`src/rtl/bch_pkg.sv`:
```
// rtl/bch_pkg.sv - BCH(15,7) code constants, decoder states and GF(16) arithmetic
package bch_pkg;

  localparam int BCH_N = 15;
  localparam int BCH_K = 7;
  localparam int BCH_T = 2;
  localparam logic [8:0] BCH_GEN = 9'h1D1;
  localparam logic [4:0] GF_POLY = 5'h13;

  typedef enum logic [2:0] {
    ST_IDLE,
    ST_SYND,
    ST_KEY,
    ST_CHIEN,
    ST_DIV,
    ST_DONE
  } bch_dec_state_e;

  function automatic logic [3:0] gf16_mul(input logic [3:0] a, input logic [3:0] b);
    logic [3:0] p;
    logic [3:0] aa;
    p  = 4'h0;
    aa = a;
    for (int i = 0; i < 4; i++) begin
      if (b[i]) p = p ^ aa;
      aa = {aa[2:0], 1'b0} ^ (aa[3] ? GF_POLY[3:0] : 4'h0);
    end
    return p;
  endfunction

  function automatic logic [3:0] gf16_sq(input logic [3:0] a);
    return gf16_mul(a, a);
  endfunction

  // a^-1 = a^14 = a^8 * a^4 * a^2; maps 0 to 0
  function automatic logic [3:0] gf16_inv(input logic [3:0] a);
    logic [3:0] a2, a4, a8;
    a2 = gf16_sq(a);
    a4 = gf16_sq(a2);
    a8 = gf16_sq(a4);
    return gf16_mul(gf16_mul(a8, a4), a2);
  endfunction

  function automatic logic [3:0] gf16_eval(input logic [BCH_N-1:0] w, input logic [3:0] a);
    logic [3:0] s;
    s = 4'h0;
    for (int i = BCH_N - 1; i >= 0; i--) s = gf16_mul(s, a) ^ {3'b000, w[i]};
    return s;
  endfunction

endpackage

```
`src/rtl/bch_decoder_if.sv`:
```
// rtl/bch_decoder_if.sv - received-word input and decoded-result output handshake bundle
interface bch_decoder_if;
  import bch_pkg::*;

  logic                        in_valid;
  logic                        in_ready;
  logic [BCH_N-1:0]            in_codeword;
  logic                        out_valid;
  logic                        out_ready;
  logic [BCH_N-1:0]            out_codeword;
  logic [BCH_K-1:0]            out_message;
  logic [$clog2(BCH_T+1)-1:0]  out_nerr;
  logic                        out_fail;

  modport master (
    output in_valid, in_codeword, out_ready,
    input  in_ready, out_valid, out_codeword, out_message, out_nerr, out_fail
  );

  modport slave (
    input  in_valid, in_codeword, out_ready,
    output in_ready, out_valid, out_codeword, out_message, out_nerr, out_fail
  );
endinterface

```
`src/rtl/bch_chien_search.sv`:
```
// rtl/bch_chien_search.sv - serial Chien search of sigma(x) = 1 + s1*x + s2*x^2 at alpha^-k, k = 0..14
module bch_chien_search
  import bch_pkg::*;
(
  input  logic       clk,
  input  logic       rstn,
  input  logic       start,
  input  logic [3:0] sigma1,
  input  logic [3:0] sigma2,
  output logic       root,
  output logic [3:0] pos,
  output logic       done
);

  logic       active;
  logic [3:0] t1, t2, k;

  // t1 = sigma1*alpha^-k, t2 = sigma2*alpha^-2k; alpha^-1 = 4'h9, alpha^-2 = 4'hD
  always_ff @(posedge clk or negedge rstn) begin
    if (!rstn) begin
      active <= 1'b0;
      t1     <= 4'h0;
      t2     <= 4'h0;
      k      <= 4'h0;
    end else if (start) begin
      active <= 1'b1;
      t1     <= sigma1;
      t2     <= sigma2;
      k      <= 4'h0;
    end else if (active) begin
      t1 <= gf16_mul(t1, 4'h9);
      t2 <= gf16_mul(t2, 4'hD);
      k  <= k + 4'h1;
      if (k == 4'(BCH_N - 1)) active <= 1'b0;
    end
  end

  assign root = active && ((4'h1 ^ t1 ^ t2) == 4'h0);
  assign pos  = k;
  assign done = active && (k == 4'(BCH_N - 1));

endmodule

```
`src/rtl/bch_decoder.sv`:
```
// rtl/bch_decoder.sv - BCH(15,7) t=2 decoder: syndromes, key equation, Chien search, division by g(x)
// Define BCH_DEC_PARALLEL_SYND_EN for a single-cycle syndrome stage.
module bch_decoder
  import bch_pkg::*;
(
  input  logic         clk,
  input  logic         rstn,
  bch_decoder_if.slave bus
);

  bch_dec_state_e   state, state_nx;
  logic [BCH_N-1:0] rx, cw, rem, rem_nx, chien_word, out_cw;
  logic [BCH_K-1:0] out_msg;
  logic [3:0]       s1, s3, cnt, s1_cube, sigma2, pos;
  logic [1:0]       deg, nroot, nerr, roots_total, out_ne;
  logic [5:0]       quo;
  logic             fail, out_fl, q_bit, chien_ok, chien_start, root, chien_done;
  logic             in_ready_c, out_valid_c;

  always_ff @(posedge clk or negedge rstn) begin
    if (!rstn) state <= ST_IDLE;
    else       state <= state_nx;
  end

  always_comb begin
    state_nx    = state;
    in_ready_c  = 1'b0;
    out_valid_c = 1'b0;
    chien_start = 1'b0;
    case (state)
      ST_IDLE: begin
        in_ready_c = 1'b1;
        if (bus.in_valid) state_nx = ST_SYND;
      end
`ifdef BCH_DEC_PARALLEL_SYND_EN
      ST_SYND:  state_nx = ST_KEY;
`else
      ST_SYND:  if (cnt == 4'(BCH_N - 1)) state_nx = ST_KEY;
`endif
      ST_KEY: begin
        chien_start = (s1 != 4'h0);
        state_nx    = (s1 != 4'h0) ? ST_CHIEN : ST_DIV;
      end
      ST_CHIEN: if (chien_done) state_nx = ST_DIV;
      ST_DIV:   if (cnt == 4'(BCH_K - 1)) state_nx = ST_DONE;
      ST_DONE: begin
        out_valid_c = 1'b1;
        if (bus.out_ready) state_nx = ST_IDLE;
      end
      default:  state_nx = ST_IDLE;
    endcase
  end

  assign s1_cube = gf16_mul(gf16_sq(s1), s1);
  // Zero when S3 = S1^3, which degenerates sigma to the single-error locator
  assign sigma2  = gf16_mul(s3 ^ s1_cube, gf16_inv(s1));

  always_comb begin
    chien_word = cw;
    if (root) chien_word[pos] = ~cw[pos];
  end
  assign roots_total = nroot + {1'b0, root};
  assign chien_ok    = (roots_total == deg);

  assign q_bit  = rem[BCH_N-1];
  assign rem_nx = (rem ^ (q_bit ? {BCH_GEN, 6'b000000} : '0)) << 1;

  bch_chien_search u_chien (
    .clk    (clk),
    .rstn   (rstn),
    .start  (chien_start),
    .sigma1 (s1),
    .sigma2 (sigma2),
    .root   (root),
    .pos    (pos),
    .done   (chien_done)
  );

  always_ff @(posedge clk or negedge rstn) begin
    if (!rstn) begin
      rx <= '0; cw <= '0; rem <= '0; quo <= '0;
      s1 <= 4'h0; s3 <= 4'h0; cnt <= 4'h0;
      deg <= 2'd0; nroot <= 2'd0; nerr <= 2'd0; fail <= 1'b0;
      out_cw <= '0; out_msg <= '0; out_ne <= 2'd0; out_fl <= 1'b0;
    end else begin
      case (state)
        ST_IDLE: if (bus.in_valid) begin
          rx <= bus.in_codeword; cw <= bus.in_codeword;
          s1 <= 4'h0; s3 <= 4'h0; cnt <= 4'h0;
          nroot <= 2'd0; nerr <= 2'd0; fail <= 1'b0;
        end
`ifdef BCH_DEC_PARALLEL_SYND_EN
        ST_SYND: begin
          s1 <= gf16_eval(rx, 4'h2);
          s3 <= gf16_eval(rx, 4'h8);
        end
`else
        // Horner: S1 over alpha (4'h2), S3 over alpha^3 (4'h8), MSB first
        ST_SYND: begin
          s1  <= gf16_mul(s1, 4'h2) ^ {3'b000, rx[4'd14 - cnt]};
          s3  <= gf16_mul(s3, 4'h8) ^ {3'b000, rx[4'd14 - cnt]};
          cnt <= (cnt == 4'(BCH_N - 1)) ? 4'h0 : cnt + 4'h1;
        end
`endif
        ST_KEY: begin
          deg   <= (s3 == s1_cube) ? 2'd1 : 2'd2;
          nroot <= 2'd0;
          cnt   <= 4'h0;
          rem   <= cw;
          if (s1 == 4'h0) fail <= (s3 != 4'h0);
        end
        ST_CHIEN: begin
          nroot <= roots_total;
          cw    <= chien_word;
          if (chien_done) begin
            cnt <= 4'h0;
            if (chien_ok) begin
              rem  <= chien_word;
              nerr <= roots_total;
            end else begin
              cw   <= rx;
              rem  <= rx;
              nerr <= 2'd0;
              fail <= 1'b1;
            end
          end
        end
        ST_DIV: begin
          rem <= rem_nx;
          quo <= {quo[4:0], q_bit};
          cnt <= cnt + 4'h1;
          if (cnt == 4'(BCH_K - 1)) begin
            out_cw  <= cw;
            out_msg <= {quo, q_bit};
            out_ne  <= nerr;
            out_fl  <= fail | (|rem_nx[BCH_N-1:BCH_K]);
          end
        end
        default: ;
      endcase
    end
  end

  assign bus.in_ready     = in_ready_c;
  assign bus.out_valid    = out_valid_c;
  assign bus.out_codeword = out_cw;
  assign bus.out_message  = out_msg;
  assign bus.out_nerr     = out_ne;
  assign bus.out_fail     = out_fl;

endmodule

```
`src/flat_wrapper.sv`:
```
// flat-port wrapper written by rule: the top's interface ports become plain ports
module bch_decoder_flat import bch_pkg::*;
  (clk, rstn, bus_in_valid, bus_in_codeword, bus_out_ready, bus_in_ready, bus_out_valid, bus_out_codeword, bus_out_message, bus_out_nerr, bus_out_fail);
  bch_decoder_if bus_i ();
  input  logic clk;
  input  logic rstn;
  input wire logic [$bits(bus_i.in_valid)-1:0] bus_in_valid;
  input wire logic [$bits(bus_i.in_codeword)-1:0] bus_in_codeword;
  input wire logic [$bits(bus_i.out_ready)-1:0] bus_out_ready;
  output wire logic [$bits(bus_i.in_ready)-1:0] bus_in_ready;
  output wire logic [$bits(bus_i.out_valid)-1:0] bus_out_valid;
  output wire logic [$bits(bus_i.out_codeword)-1:0] bus_out_codeword;
  output wire logic [$bits(bus_i.out_message)-1:0] bus_out_message;
  output wire logic [$bits(bus_i.out_nerr)-1:0] bus_out_nerr;
  output wire logic [$bits(bus_i.out_fail)-1:0] bus_out_fail;
  assign bus_i.in_valid = bus_in_valid;
  assign bus_i.in_codeword = bus_in_codeword;
  assign bus_i.out_ready = bus_out_ready;
  assign bus_in_ready = bus_i.in_ready;
  assign bus_out_valid = bus_i.out_valid;
  assign bus_out_codeword = bus_i.out_codeword;
  assign bus_out_message = bus_i.out_message;
  assign bus_out_nerr = bus_i.out_nerr;
  assign bus_out_fail = bus_i.out_fail;
  bch_decoder u_core (.clk(clk), .rstn(rstn), .bus(bus_i));
endmodule
```
`config.mk`:
```
export PLATFORM = ihp-sg13g2
export DESIGN_NAME = bch_decoder_flat
export DESIGN_NICKNAME = d
export VERILOG_FILES = /design/src/rtl/bch_pkg.sv /design/src/rtl/bch_decoder_if.sv /design/src/rtl/bch_chien_search.sv /design/src/rtl/bch_decoder.sv /design/src/flat_wrapper.sv
export SDC_FILE = /design/constraint.sdc
export NUM_CORES = 1
export LEC_CHECK = 0
export BUFFER_PORTS_ARGS = -buffer_cell sg13g2_buf_1
export CORE_UTILIZATION = 60
export CTS_CLUSTER_DIAMETER = 50
export DETAILED_ROUTE_END_ITERATION = 12
export HOLD_SLACK_MARGIN = 0.03
export PLACE_DENSITY = 0.81
export SYNTH_ARGS = -nofsm -noshare
export SYNTH_HDL_FRONTEND = slang
export SYNTH_SLANG_ARGS = --single-unit
```
`constraint.sdc`:
```
create_clock -name clk -period 1.72 [get_ports clk]
set_clock_uncertainty 0.1 [all_clocks]
set_input_delay 0.086 -clock clk [delete_from_list [all_inputs] [get_ports clk]]
set_output_delay 0.086 -clock clk [all_outputs]
set_load 0.02 [all_outputs]
```
* Yosys cells after proc, flatten, opt, wreduce, memory -nomap -nowiden
Cells that the tools add are included.
Word-level totals: flip-flop bits (word level) 111, latch bits 0, bits in writable memories 0, bits in read-only memories 0, input port bits 19, memories 0
Operators by class: add/sub/neg operators 4, $mul 0, divide/modulo/power cells 0, magnitude comparators 3, equal/unequal tests 17, shift-type cells 0, mux-type cells 106, bitwise logic cells 59, reductions and logical operators 25
Operators with widths (count):
- 4-bit XOR | 47
- 4-bit 2-to-1 mux | 37
- 15-bit 2-to-1 mux | 5
- 2-bit 2-to-1 mux | 31
- 15-bit one-hot mux with 3 select lines | 1
- 15-bit one-hot mux with 2 select lines | 1
- 4-bit by 2-bit XOR with 4-bit output | 6
- 4-bit one-hot mux with 5 select lines | 1
- 3-bit 2-to-1 mux | 6
- 3-bit one-hot mux with 6 select lines | 1
- 4-bit one-hot mux with 2 select lines | 2
- 15-bit bitwise mux | 1
- 14-bit 2-to-1 mux | 1
- 14-bit XOR | 1
- 1-bit 2-to-1 mux | 13
- 2-bit AND reduction | 6
- 4-bit by 5-bit < comparator with 1-bit output (second input constant) | 2
- 5-bit AND reduction | 2
- 4-bit by 1-bit adder with 4-bit output (second input constant) | 2
- 1-bit binary-select mux with 4-bit select | 2
- 4-bit equality test (second input constant) | 2
- 4-bit zero test | 2
- 2-bit by 1-bit inequality test with 1-bit output (second input constant) | 4
- 4-bit nonzero test | 2
- 24 further kinds | 36

* Longest topological paths before layout
Gate-level depths: netlist (run 1).
word-level depth 48, mapped depth 11

* Cells and area by module
A second synthesis (run 1) with hierarchy kept.
Unflattened totals: cells, all modules 864, area total of the unflattened synthesis 13669.8 µm²
Modules (own cells, without submodules):
- bch_decoder | times used 1, cells each 791, area each 12399.7 µm², seq. area each 4800.9 µm²
- bch_chien_search | times used 1, cells each 73, area each 1270.0 µm², seq. area each 636.9 µm²

* Worst setup path before layout (run 1)
No wires, ideal clock.
path type reg2reg, start register u_core.u_chien.t2[0], end register u_core.fail, library setup time 0.122 ns, arrival time 1.302 ns, required time 1.498 ns, setup slack 0.196 ns, cell stages (with the launch flop) 9, path buffers 2, period minus slack after synthesis 1.524 ns, cells stage by stage dfrbpq_1 > xor2_1 > nand4_1 > o21ai_1 > nand3_1 > buf_4 > buf_8 > a221oi_1 > mux2_1
On the way: cells in the longest elaborated chain, start to end 7
Ends and longest elaborated chain:
- start, declared | RTL line bch_chien_search.sv:16 | logic [3:0] t1, t2, k;
- start signal, assigned | RTL line bch_chien_search.sv:28 | t2 <= sigma2;
- start signal, assigned | RTL line bch_chien_search.sv:32 | t2 <= gf16_mul(t2, 4'hD);
- 4-bit XOR | RTL line bch_chien_search.sv:38 | assign root = active && ((4'h1 ^ t1 ^ t2) == 4'h0);
- 4-bit zero test | RTL line bch_chien_search.sv:38
- 1-bit logical AND | RTL line bch_chien_search.sv:38
- 2-bit by 1-bit adder with 2-bit output | RTL line bch_decoder.sv:62 | assign roots_total = nroot + {1'b0, root};
- 2-bit equality test | RTL line bch_decoder.sv:63 | assign chien_ok = (roots_total == deg);
- 2-bit inequality test (no line)
- 5-bit AND reduction (no line)
- end signal, assigned | RTL line bch_decoder.sv:110 | if (s1 == 4'h0) fail <= (s3 != 4'h0);
- end, declared | RTL line bch_decoder.sv:17 | logic fail, out_fl, q_bit, chien_ok, chien_start, root, chien_done;
No other way between the ends. A chain may end at the register's enable or synchronous reset.

* Final worst setup path (run 1)
start register u_core.u_chien.t2[1], end register u_core.rem[1]
On the way: cells in the longest elaborated chain, start to end 8, elaborated cells on any way between the ends 9
Ends and longest elaborated chain:
- 4-bit XOR * | RTL line bch_chien_search.sv:38
- 4-bit zero test * | RTL line bch_chien_search.sv:38
- 1-bit logical AND * | RTL line bch_chien_search.sv:38
- 2-bit by 1-bit adder with 2-bit output | RTL line bch_decoder.sv:62
- 2-bit equality test | RTL line bch_decoder.sv:63
- 15-bit 2-to-1 mux * | RTL line bch_decoder.sv:117 | if (chien_ok) begin
- 15-bit 2-to-1 mux * | RTL line bch_decoder.sv:115 | if (chien_done) begin
- 15-bit one-hot mux with 3 select lines * | RTL line bch_decoder.sv:86 | case (state)
- end signal, assigned | RTL line bch_decoder.sv:118 | rem <= chien_word;
- end signal, assigned | RTL line bch_decoder.sv:122 | rem <= rx;
- end signal, assigned | RTL line bch_decoder.sv:129 | rem <= rem_nx;
- end, declared | RTL line bch_decoder.sv:12 | logic [BCH_N-1:0] rx, cw, rem, rem_nx, chien_word, out_cw;
Mark *: on every way between the ends. The rest lies on a longest branch, timed or not. The select of a mux whose other input is x is not followed.

==> results of run 1 <==
path summary, 6_finish.rpt:
check,from,depth (start not counted),endpoint,slack (ns)
worst max-delay path,u_core.u_chien.t2[1]$_DFFE_PN0P_,9,u_core.rem[1]$_DFFE_PN0P_,0.04
worst min-delay path,rstn,2,u_core.cw[0]$_DFFE_PN0P_,0.16
worst max register to register,u_core.u_chien.t2[1]$_DFFE_PN0P_,9,u_core.rem[1]$_DFFE_PN0P_,0.04
worst min register to register,u_core.nerr[1]$_DFFE_PN0P_,2,u_core.nerr[1]$_DFFE_PN0P_,0.20
max in group asynchronous,rstn,3,u_core.quo[5]$_DFFE_PN0P_,0.95
min in group clk,bus_out_ready,5,u_core.state[2]$_DFFE_PN0P_,0.17
worst register-to-register path: cells and delay by family, from the launching register on:
kind	cells	stage delay, ns
buf+inv	2	0.27
simple gates	2	0.32
compound gates	4	0.50
xor+xnor	1	0.13
flops	1	0.23
placed cells by master, fill, tap and decap left out, drive strengths merged:
cell,netlist,layout
a21o,9,9
a21oi,55,55
a221oi,26,26
a22oi,46,46
and2,11,11
and3,3,3
and4,4,4
buf,83,210
dfrbpq,111,111
dlygate4sd3,0,16
inv,28,29
mux2,75,75
mux4,3,3
nand2,73,73
nand2b,19,19
nand3,44,44
nand4,9,9
nor2,63,63
nor2b,24,24
nor3,23,23
nor4,3,3
o21ai,82,82
or2,7,7
or4,1,1
xnor2,30,30
xor2,19,19
flip-flops by register name, summed over array words and instances, names as in the netlist:
name                     flops
u_core.nerr                  2
u_core.cw                   15
u_core.bus.out_message       7
u_core.deg                   2
u_core.bus.out_fail          1
u_core.u_chien.active        1
u_core.s3                    4
u_core.bus.out_nerr          2
u_core.fail                  1
u_core.rem                  15
u_core.nroot                 2
u_core.u_chien.pos           4
u_core.quo                   6
u_core.rx                   15
u_core.state                 3
u_core.cnt                   4
u_core.s1                    4
u_core.u_chien.t2            4
u_core.bus.out_codeword     15
u_core.u_chien.t1            4
power by group:
part           switching [W]  internal, W
logic                0.00292      0.00217
clock network       0.000721      0.00139
registers           0.000749      0.00481
total                0.00439      0.00838
cells by family (layout without fill, tap and decap cells):
group	Yosys count	count (layout)	synth area share, %
simple gates	284	284	18.3
compound gates	218	218	17.1
flops	111	111	41.6
buf+inv	111	255	6.30
mux	78	78	11.3
xor+xnor	49	49	5.44
layout make-up:
class / count / area [µm²] / area share (%)
clock buffer: 17 / 749 / 5.03
timing repair buffer: 209 / 1720 / 11.6
multi-input combinational: 629 / 6830 / 45.8
clock inverter: 1 / 5.44 / 0.0365
sequential: 111 / 5450 / 36.5
inverter: 28 / 152 / 1.02
repair_timing:
action	in CTS	in global routing
setup buffers	0	2
hold buffers	16	0
resized for setup	0	13
endpoints found under the hold margin	32	0
endpoints found under the setup margin	0	27
per-layer routing:
metal | up-vias | share of wire, % | GRT usage [%]
Metal1 | 3388 | - | -
Metal2 | 3352 | 49 | 32.0
Metal3 | 506 | 40 | 16.7
Metal4 | 8 | 11 | 1.73
Metal5 | - | 0.22 | 0
through the flow:
step / setup WS [ns] / instance area, µm² / power [W] / hold WS [ns] / util (%)
floorplan: 0.196 / 13100 / 0.00896 / 0.0830 / -
CTS: 0.00647 / 14900 / 0.0126 / 0.135 / 70.2
global route: 0.000727 / 14900 / 0.0134 / 0.150 / 70.4
detailed placement: 0.0253 / 13800 / 0.0104 / 0.195 / 65.4
finish: 0.0414 / 14900 / 0.0128 / 0.155 / 70.4
global placement: 0.142 / 13800 / 0.0102 / 0.191 / 65.4
==> results.sh, run 1 <==
export IMPL_status="complete, but fails checks"
export IMPL_violations="fanout limit"
export IMPL_antenna_found_initial=0
export IMPL_synth_cell_types=29
export IMPL_pin_count=46
export IMPL_final_cell_count_no_fill=995
export IMPL_layout_nets=1015
export IMPL_synth_top_cell_by_area="dfrbpq_1"
export IMPL_period_minus_slack_ns=1.68
export IMPL_end_kind="flop"
export IMPL_ant_nets=0
export IMPL_synth_fp_nets=870
export IMPL_tightest_slew_ns=0.427
export IMPL_n_antenna_cell=0
export IMPL_drv_fanout=1
export IMPL_dr_pass1_iters=5
export IMPL_critPathMaxFanout=8
export IMPL_cp_num_buf_inv=2
export IMPL_yosys_warnings=1
export IMPL_path_clk_slew_ns=0.03
export IMPL_syn_mean_instance_area_um2=15.4
export IMPL_drc=0
export IMPL_metal3_length_mm=12.1
export IMPL_placementRows=38
export IMPL_power_leakage_nw=491
export IMPL_htreeDepth=4
export IMPL_fill_cells=961
export IMPL_fp_coreArea_mm2=0.0212
export IMPL_grt_setup_unrepaired="no"
export IMPL_place_inst=959
export IMPL_path_cells="xnor2_1, nand4_1, o21ai_1, nand2_2, buf_2, buf_4, o21ai_1, a21o_1, a22oi_1"
export IMPL_synth_seq_cells=111
export IMPL_max_freq_ghz=0.596
export IMPL_synth_most_common_cell="dfrbpq_1"
export IMPL_worstPathArrival_ns=1.74
export IMPL_grt_pass1_vias=6895
export IMPL_tapCellCount=0
export IMPL_vias=7254
export IMPL_cts_max_path_buffers=2
export IMPL_synthCells=851
export IMPL_cp_slowest_cell="dfrbpq_1"
export IMPL_irDropWorstVdd_mv=12.7
export IMPL_cp_start_kind="flop"
export IMPL_worst_setup_path_type="reg2reg"
export IMPL_clock_sinks=111
export IMPL_worst_path_largest_cell_delay_ns=0.23
export IMPL_cpMostUsedCell="o21ai_1"
export IMPL_clockRootBuffer="buf_8"
export IMPL_initial_core_util_pct=61.8
export IMPL_netlist_area_mm2=0.0131
export IMPL_die_h_um=183
export IMPL_grt_pass1_wl_mm=47.1
export IMPL_track_usage_pct=12.1
export IMPL_drv_cap=0
export IMPL_wl_per_cell_um=30.2
export IMPL_post_route_period_util_pct=97.6
export IMPL_crit_family="compound AO/OA/AOI/OAI gates"
export IMPL_hpwl_mm=23.0
export IMPL_grt_overflow=0
export IMPL_die_w_um=183
export IMPL_wl_metal4_mm=3.19
export IMPL_min_path_type="in2async"
export IMPL_synth_common_cells="111 x dfrbpq_1, 82 x o21ai_1, 75 x mux2_1"
export IMPL_die_area_mm2=0.0334
export IMPL_setup_viol=0
export IMPL_setup_tns_ns=0
export IMPL_gp_congestion=0.512
export IMPL_relSlewSlack_pct=83.0
export IMPL_area_growth_pct=14.0
export IMPL_clock_latency_ns=0.30
export IMPL_drive_gt1_share_pct=4.82
export IMPL_cts_tree="built"
export IMPL_hold_viol_final=0
export IMPL_synthTopCellsByArea="dfrbpq_1 42%, mux2_1 10%, o21ai_1 5.7%"
export IMPL_placement_io_buffers=45
export IMPL_drv_slew=0
export IMPL_crit_required_ns=1.78
export IMPL_grt_start_max_net_pins=17
export IMPL_yosysSeqAreaShare_pct=41.6
export IMPL_power_density_mw_per_mm2=857
export IMPL_wl_metal2_mm=14.7
export IMPL_synthFlopType="dfrbpq_1"
export IMPL_wl_mm=30.1
export IMPL_via_per_inst=7.29
export IMPL_drtIter0Drc=676
export IMPL_cts_buffers=17
export IMPL_synth_top_area_share_pct=41.6
Power figures use the tool's default switching activity.
==> run 2: changes to the inputs <==
- ABC_AREA: default -> 1
==> results.sh, run 2 <==
export IMPL_synth_top_area_share_pct=46.3
export IMPL_grt_overflow=0
export IMPL_critPathMaxFanout=8
export IMPL_synth_seq_cells=111
export IMPL_finish_utilization_pct=72.5
export IMPL_dr_pass1_iters=5
export IMPL_crit_family="simple AND/OR/NAND/NOR gates"
export IMPL_layout_nets=976
export IMPL_drtIter0Drc=514
export IMPL_grt_pass1_vias=5953
export IMPL_wl_per_cell_um=26.5
export IMPL_grt_start_max_net_pins=17
export IMPL_placement_io_buffers=45
export IMPL_yosysSeqAreaShare_pct=46.3
export IMPL_final_common_cell="nand2_1"
export IMPL_multi_input_area_mm2=0.00550
export IMPL_die_area_mm2=0.0306
export IMPL_placementRows=36
export IMPL_status="complete, but fails checks"
export IMPL_area_growth_pct=17.0
export IMPL_synth_common_cells="176 x nand2_1, 111 x dfrbpq_1, 91 x o21ai_1"
export IMPL_relSlewSlack_pct=85.3
export IMPL_total_power_w=0.0128
export IMPL_cp_slowest_cell="dfrbpq_2"
export IMPL_setup_slack_ns=0.0256
export IMPL_syn_mean_instance_area_um2=14.4
export IMPL_power_leakage_nw=431
export IMPL_drv_slew=0
export IMPL_fp_coreArea_mm2=0.0189
export IMPL_max_freq_ghz=0.590
export IMPL_die_h_um=175
export IMPL_min_path_type="in2reg"
export IMPL_n_antenna_cell=0
export IMPL_path_clk_slew_ns=0.03
export IMPL_die_w_um=175
export IMPL_regArea_mm2=0.00546
export IMPL_antenna_found_initial=0
export IMPL_hpwl_mm=18.8
export IMPL_cp_num_buf_inv=5
export IMPL_synthTopCellsByArea="dfrbpq_1 46%, nand2_1 11%, o21ai_1 7.0%"
export IMPL_synth_most_common_cell="nand2_1"
export IMPL_gp_congestion=0.487
export IMPL_power_density_mw_per_mm2=930
export IMPL_cp_start_kind="flop"
export IMPL_layout_common_cells="160 x nand2_1, 124 x buf_1, 101 x dfrbpq_1"
export IMPL_initial_core_util_pct=62.0
export IMPL_htreeDepth=4
export IMPL_clock_sinks=111
export IMPL_synthFlopType="dfrbpq_1"
export IMPL_tightest_slew_ns=0.369
export IMPL_drc=0
export IMPL_wl_mm=25.4
export IMPL_clockRootBuffer="buf_8"
export IMPL_yosys_warnings=1
export IMPL_path_cells="inv_2, nand2_2, nand3_1, nor2b_2, nand3_1, nand2_2, nand2_2, nand2_2, nand2_2, nand2_2, buf_8, buf_16, inv_16, nand2_2, nand3_1, buf_1, a22oi_1"
export IMPL_stdcell_area_mm2=0.0137
export IMPL_pin_count=46
export IMPL_place_area_mm2=0.0123
export IMPL_cts_tree="built"
export IMPL_end_kind="flop"
export IMPL_tapCellCount=0
export IMPL_hold_viol_final=0
export IMPL_drv_fanout=1
export IMPL_setup_viol=0
export IMPL_via_per_inst=6.65
export IMPL_drive_gt1_share_pct=12.0
export IMPL_synth_fp_nets=833
export IMPL_cts_buffers=17
export IMPL_post_route_period_util_pct=98.5
export IMPL_grt_setup_unrepaired="yes"
export IMPL_cts_max_path_buffers=2
export IMPL_netlist_area_mm2=0.0117
export IMPL_clock_latency_ns=0.30
export IMPL_period_minus_slack_ns=1.69
export IMPL_grt_pass1_wl_mm=38.6
export IMPL_ant_nets=0
export IMPL_irDropWorstVdd_mv=12.3
export IMPL_cpMostUsedCell="nand2_2"
export IMPL_worst_setup_path_type="reg2reg"
export IMPL_worstPathArrival_ns=1.75
export IMPL_synth_top_cell_by_area="dfrbpq_1"
export IMPL_hold_ws_ns=0.0590
export IMPL_fill_cells=802
export IMPL_crit_required_ns=1.78
export IMPL_drv_cap=0
export IMPL_vias=6355
export IMPL_pre_cts_ws_ns=-0.000323
export IMPL_track_usage_pct=10.8
export IMPL_synth_cell_types=31
export IMPL_violations="fanout limit"
export IMPL_worst_path_largest_cell_delay_ns=0.19
export IMPL_synthCells=814
## run 2: cell count changes in the layout (fill, tap and decap cells not counted), moves of 21 or more
cell	previous run	this run
nand2_1	72	160
nand2_2	1	32
buf_1	171	124
mux2_1	75	16
a21oi_1	55	27
nor2b_1	22	1
inv_1	29	85
## run 2: metal layers
layer / track usage, % / wire length [µm] / up-vias
Metal2: 26.7 / 12400 / 2930
Metal5: 0 / 1 / -
Metal4: 0.310 / 1670 / 2
Metal1: - / - / 3086
Metal3: 17.2 / 11300 / 337
## run 2: final timing paths
path                                                        startpoint                                      to  slack [ns]  depth (start not counted)
worst min register to register  u_core.bus.out_codeword[6]$_DFFE_PN0P_  u_core.bus.out_codeword[6]$_DFFE_PN0P_        0.19                          2
worst min-delay path                                     bus_out_ready             u_core.state[0]$_DFFE_PN0P_        0.06                          5
min in group asynchronous                                         rstn                u_core.cw[9]$_DFFE_PN0P_        0.44                          2
worst max-delay path                  u_core.u_chien.t1[0]$_DFFE_PN0P_               u_core.rem[4]$_DFFE_PN0P_        0.03                         17
max in group asynchronous                                         rstn        u_core.u_chien.t1[2]$_DFFE_PN0P_        0.54                          4
worst max register to register        u_core.u_chien.t1[0]$_DFFE_PN0P_               u_core.rem[4]$_DFFE_PN0P_        0.03                         17
## run 2: power breakdown
| group | total, W | internal [W] | switching, W |
|---|---|---|---|
| sequential | 0.00547 | 0.00491 | 0.000559 |
| clock | 0.00212 | 0.00139 | 0.000721 |
| combinational | 0.00519 | 0.00194 | 0.00325 |
## run 2: metrics by stage
stage               instances  setup TNS, ns
detailed placement        901      -0.000323
global placement          901              0
finish                    956              0
global route              956         -0.674
CTS                       937              0
floorplan                 814              0
## run 2: cells by family after synthesis
| group | count (synthesis) | synth area share (%) |
|---|---|---|
| and+or+nand+nor | 340 | 23.0 |
| AOI/OAI and AO/OA | 193 | 17.1 |
| buffers and inverters | 126 | 7.63 |
| DFF | 111 | 46.3 |
| xor gates and xnor gates | 28 | 3.46 |
| muxes | 16 | 2.47 |
## run 2: final cells by class
cell class	instances	area share, %
multi-input cells	577	40.0
flip-flops and latches	111	39.7
repair buffers	154	10.4
clock buffers	17	5.46
inverters	96	4.32
clock inverters	1	0.0396
## run 2: what timing repair did
item,CTS,global route
hold buffers,16,1
resized for setup,3,49
hold endpoints to repair,30,1
setup buffers,2,18
pin swaps,1,19
endpoints found under the setup margin,9,40
## run 2: worst reg2reg max path, delay by kind of cell (launching register included)
family,cells,stage delay (ns)
AND/OR/NAND/NOR,11,0.84
buffers and inverters,5,0.34
flip-flops,1,0.19
AO/OA/AOI/OAI,1,0.07
==> run 3: changes to the inputs <==
- CTS_BUF_LIST: default -> sg13g2_buf_16
==> results.sh, run 3 (synthesis results as in run 2) <==
export IMPL_status="complete, but fails checks"
export IMPL_violations="fanout limit"
export IMPL_grt_setup_unrepaired="yes"
export IMPL_cts_tree="built"
export IMPL_setup_tns_ns=0
export IMPL_die_w_um=175
export IMPL_crit_required_ns=1.70
export IMPL_fp_coreArea_mm2=0.0189
export IMPL_worst_path_largest_cell_delay_ns=0.20
export IMPL_cp_slowest_cell="dfrbpq_2"
export IMPL_power_leakage_nw=431
export IMPL_placement_io_buffers=45
export IMPL_period_minus_slack_ns=1.72
export IMPL_r2r_end="u_core.rem[4]$_DFFE_PN0P_"
export IMPL_setup_slack_ns=0.00422
export IMPL_drtIter0Drc=537
export IMPL_pre_cts_ws_ns=-0.000323
export IMPL_drv_slew=0
export IMPL_hpwl_mm=18.8
export IMPL_drc=0
export IMPL_crit_family="simple AND/OR/NAND/NOR gates"
export IMPL_placementRows=36
export IMPL_cp_num_buf_inv=6
export IMPL_via_per_inst=6.65
export IMPL_worst_setup_path_type="reg2reg"
export IMPL_cpMostUsedCell="nand2_2"
export IMPL_grt_start_max_net_pins=17
export IMPL_min_path_type="in2reg"
export IMPL_drv_cap=0
export IMPL_wl_per_cell_um=26.6
export IMPL_n_antenna_cell=0
export IMPL_critPathMaxFanout=8
export IMPL_wl_mm=25.4
export IMPL_cts_max_path_buffers=2
export IMPL_grt_pass1_wl_mm=38.6
export IMPL_vias=6340
export IMPL_worstPathArrival_ns=1.69
export IMPL_antenna_found_initial=0
export IMPL_relSlewSlack_pct=85.6
export IMPL_hold_viol_final=0
export IMPL_clock_sinks=111
export IMPL_worstHoldEndpoint="u_core.rx[14]$_DFFE_PN0P_"
export IMPL_setup_viol=0
export IMPL_layout_common_cells="160 x nand2_1, 124 x buf_1, 101 x dfrbpq_1"
export IMPL_die_area_mm2=0.0306
export IMPL_tapCellCount=0
export IMPL_pin_count=46
export IMPL_cp_start_kind="flop"
export IMPL_whs_path_depth=3
export IMPL_ant_nets=0
export IMPL_grt_overflow=0
export IMPL_path_clk_slew_ns=0.03
export IMPL_max_freq_ghz=0.583
export IMPL_layout_nets=974
export IMPL_place_area_mm2=0.0123
export IMPL_irDropWorstVdd_mv=12.9
export IMPL_final_common_cell="nand2_1"
export IMPL_grt_pass1_vias=5950
export IMPL_reg2reg_from="u_core.u_chien.t2[0]$_DFFE_PN0P_"
export IMPL_power_density_mw_per_mm2=932
export IMPL_tightest_slew_ns=0.360
export IMPL_stdcell_area_mm2=0.0137
export IMPL_r2r_slack_ns=0.004
export IMPL_cts_buffers=17
export IMPL_clockRootBuffer="buf_16"
export IMPL_r2r_cells=16
export IMPL_die_h_um=175
export IMPL_drv_fanout=1
export IMPL_clock_latency_ns=0.22
export IMPL_track_usage_pct=10.8
export IMPL_path_cells="inv_4, nand2_2, nand3_1, nor2b_2, buf_1, nand4_1, nand3_1, nand2_2, nand2_2, buf_8, buf_16, inv_16, nand2_2, nand3_1, buf_1, a22oi_1"
export IMPL_gp_congestion=0.487
export IMPL_end_kind="flop"
export IMPL_dr_pass1_iters=4
export IMPL_finish_utilization_pct=72.4
export IMPL_area_growth_pct=16.9
export IMPL_htreeDepth=4
export IMPL_holdCritStartpoint="bus_in_valid"
export IMPL_initial_core_util_pct=62.0
export IMPL_drive_gt1_share_pct=12.1
export IMPL_post_route_period_util_pct=99.8
-- run 3: cell count changes in the layout (fill, tap and decap cells not counted), sizes merged --
cell,previous run,this run
dlygate4sd3,17,15
-- run 3: worst max-delay path by stage --
stage,from,to,cells after the start
floorplan,u_core.u_chien.t1[0]$_DFFE_PN0P_,u_core.fail$_DFFE_PN0P_,13
global placement,u_core.u_chien.t1[0]$_DFFE_PN0P_,u_core.cw[4]$_DFFE_PN0P_,14
detailed placement,u_core.s1[2]$_DFFE_PN0P_,u_core.u_chien.t2[1]$_DFFE_PN0P_,12
CTS,u_core.u_chien.t1[0]$_DFFE_PN0P_,u_core.cw[4]$_DFFE_PN0P_,14
global route,u_core.u_chien.t1[0]$_DFFE_PN0P_,u_core.rem[4]$_DFFE_PN0P_,16
finish,u_core.u_chien.t2[0]$_DFFE_PN0P_,u_core.rem[4]$_DFFE_PN0P_,16
-- run 3: cell type report --
cell class	count	area, µm²
clock buffers	17	771
multi-input cells	577	5500
inverters	96	593
clock inverters	1	5.44
fillers	806	5220
flip-flops and latches	111	5460
repair buffers	152	1400
-- run 3: where the power goes --
group | switching (W) | internal [W]
Combinational | 0.00325 | 0.00193
Sequential | 0.000555 | 0.00491
Clock | 0.000718 | 0.00143
Total | 0.00452 | 0.00827
-- run 3: repair_timing --
action / in CTS / in global routing
setup endpoints to repair: 8 / 39
gates resized for setup: 3 / 49
pin swaps: 1 / 19
hold buffers: 15 / 0
setup buffers: 2 / 18
endpoints found under the hold margin: 27 / 0
-- run 3: metrics by stage --
stage | std cells | hold WS (ns) | total power (W)
3_3_place_gp | 901 | 0.172 | 0.00983
2_1_floorplan | 814 | 0.0830 | 0.00885
6_report | 954 | 0.0480 | 0.0128
5_1_grt | 954 | 0.0742 | 0.0134
3_5_place_dp | 901 | 0.178 | 0.0101
4_1_cts | 936 | 0.0792 | 0.0123
-- run 3: worst register-to-register path, delay by kind of cell, from the launching register on --
family / cells / stage delay [ns]
compound gates: 1 / 0.07
buf+inv: 6 / 0.44
flops: 1 / 0.20
simple gates: 9 / 0.77
-- run 3: per-layer routing --
layer	global-route usage (%)	up-vias	wire, µm
Metal1	-	3081	-
Metal2	26.7	2903	12400
Metal3	17.2	352	11200
Metal4	0.310	4	1750
Metal5	0	-	64
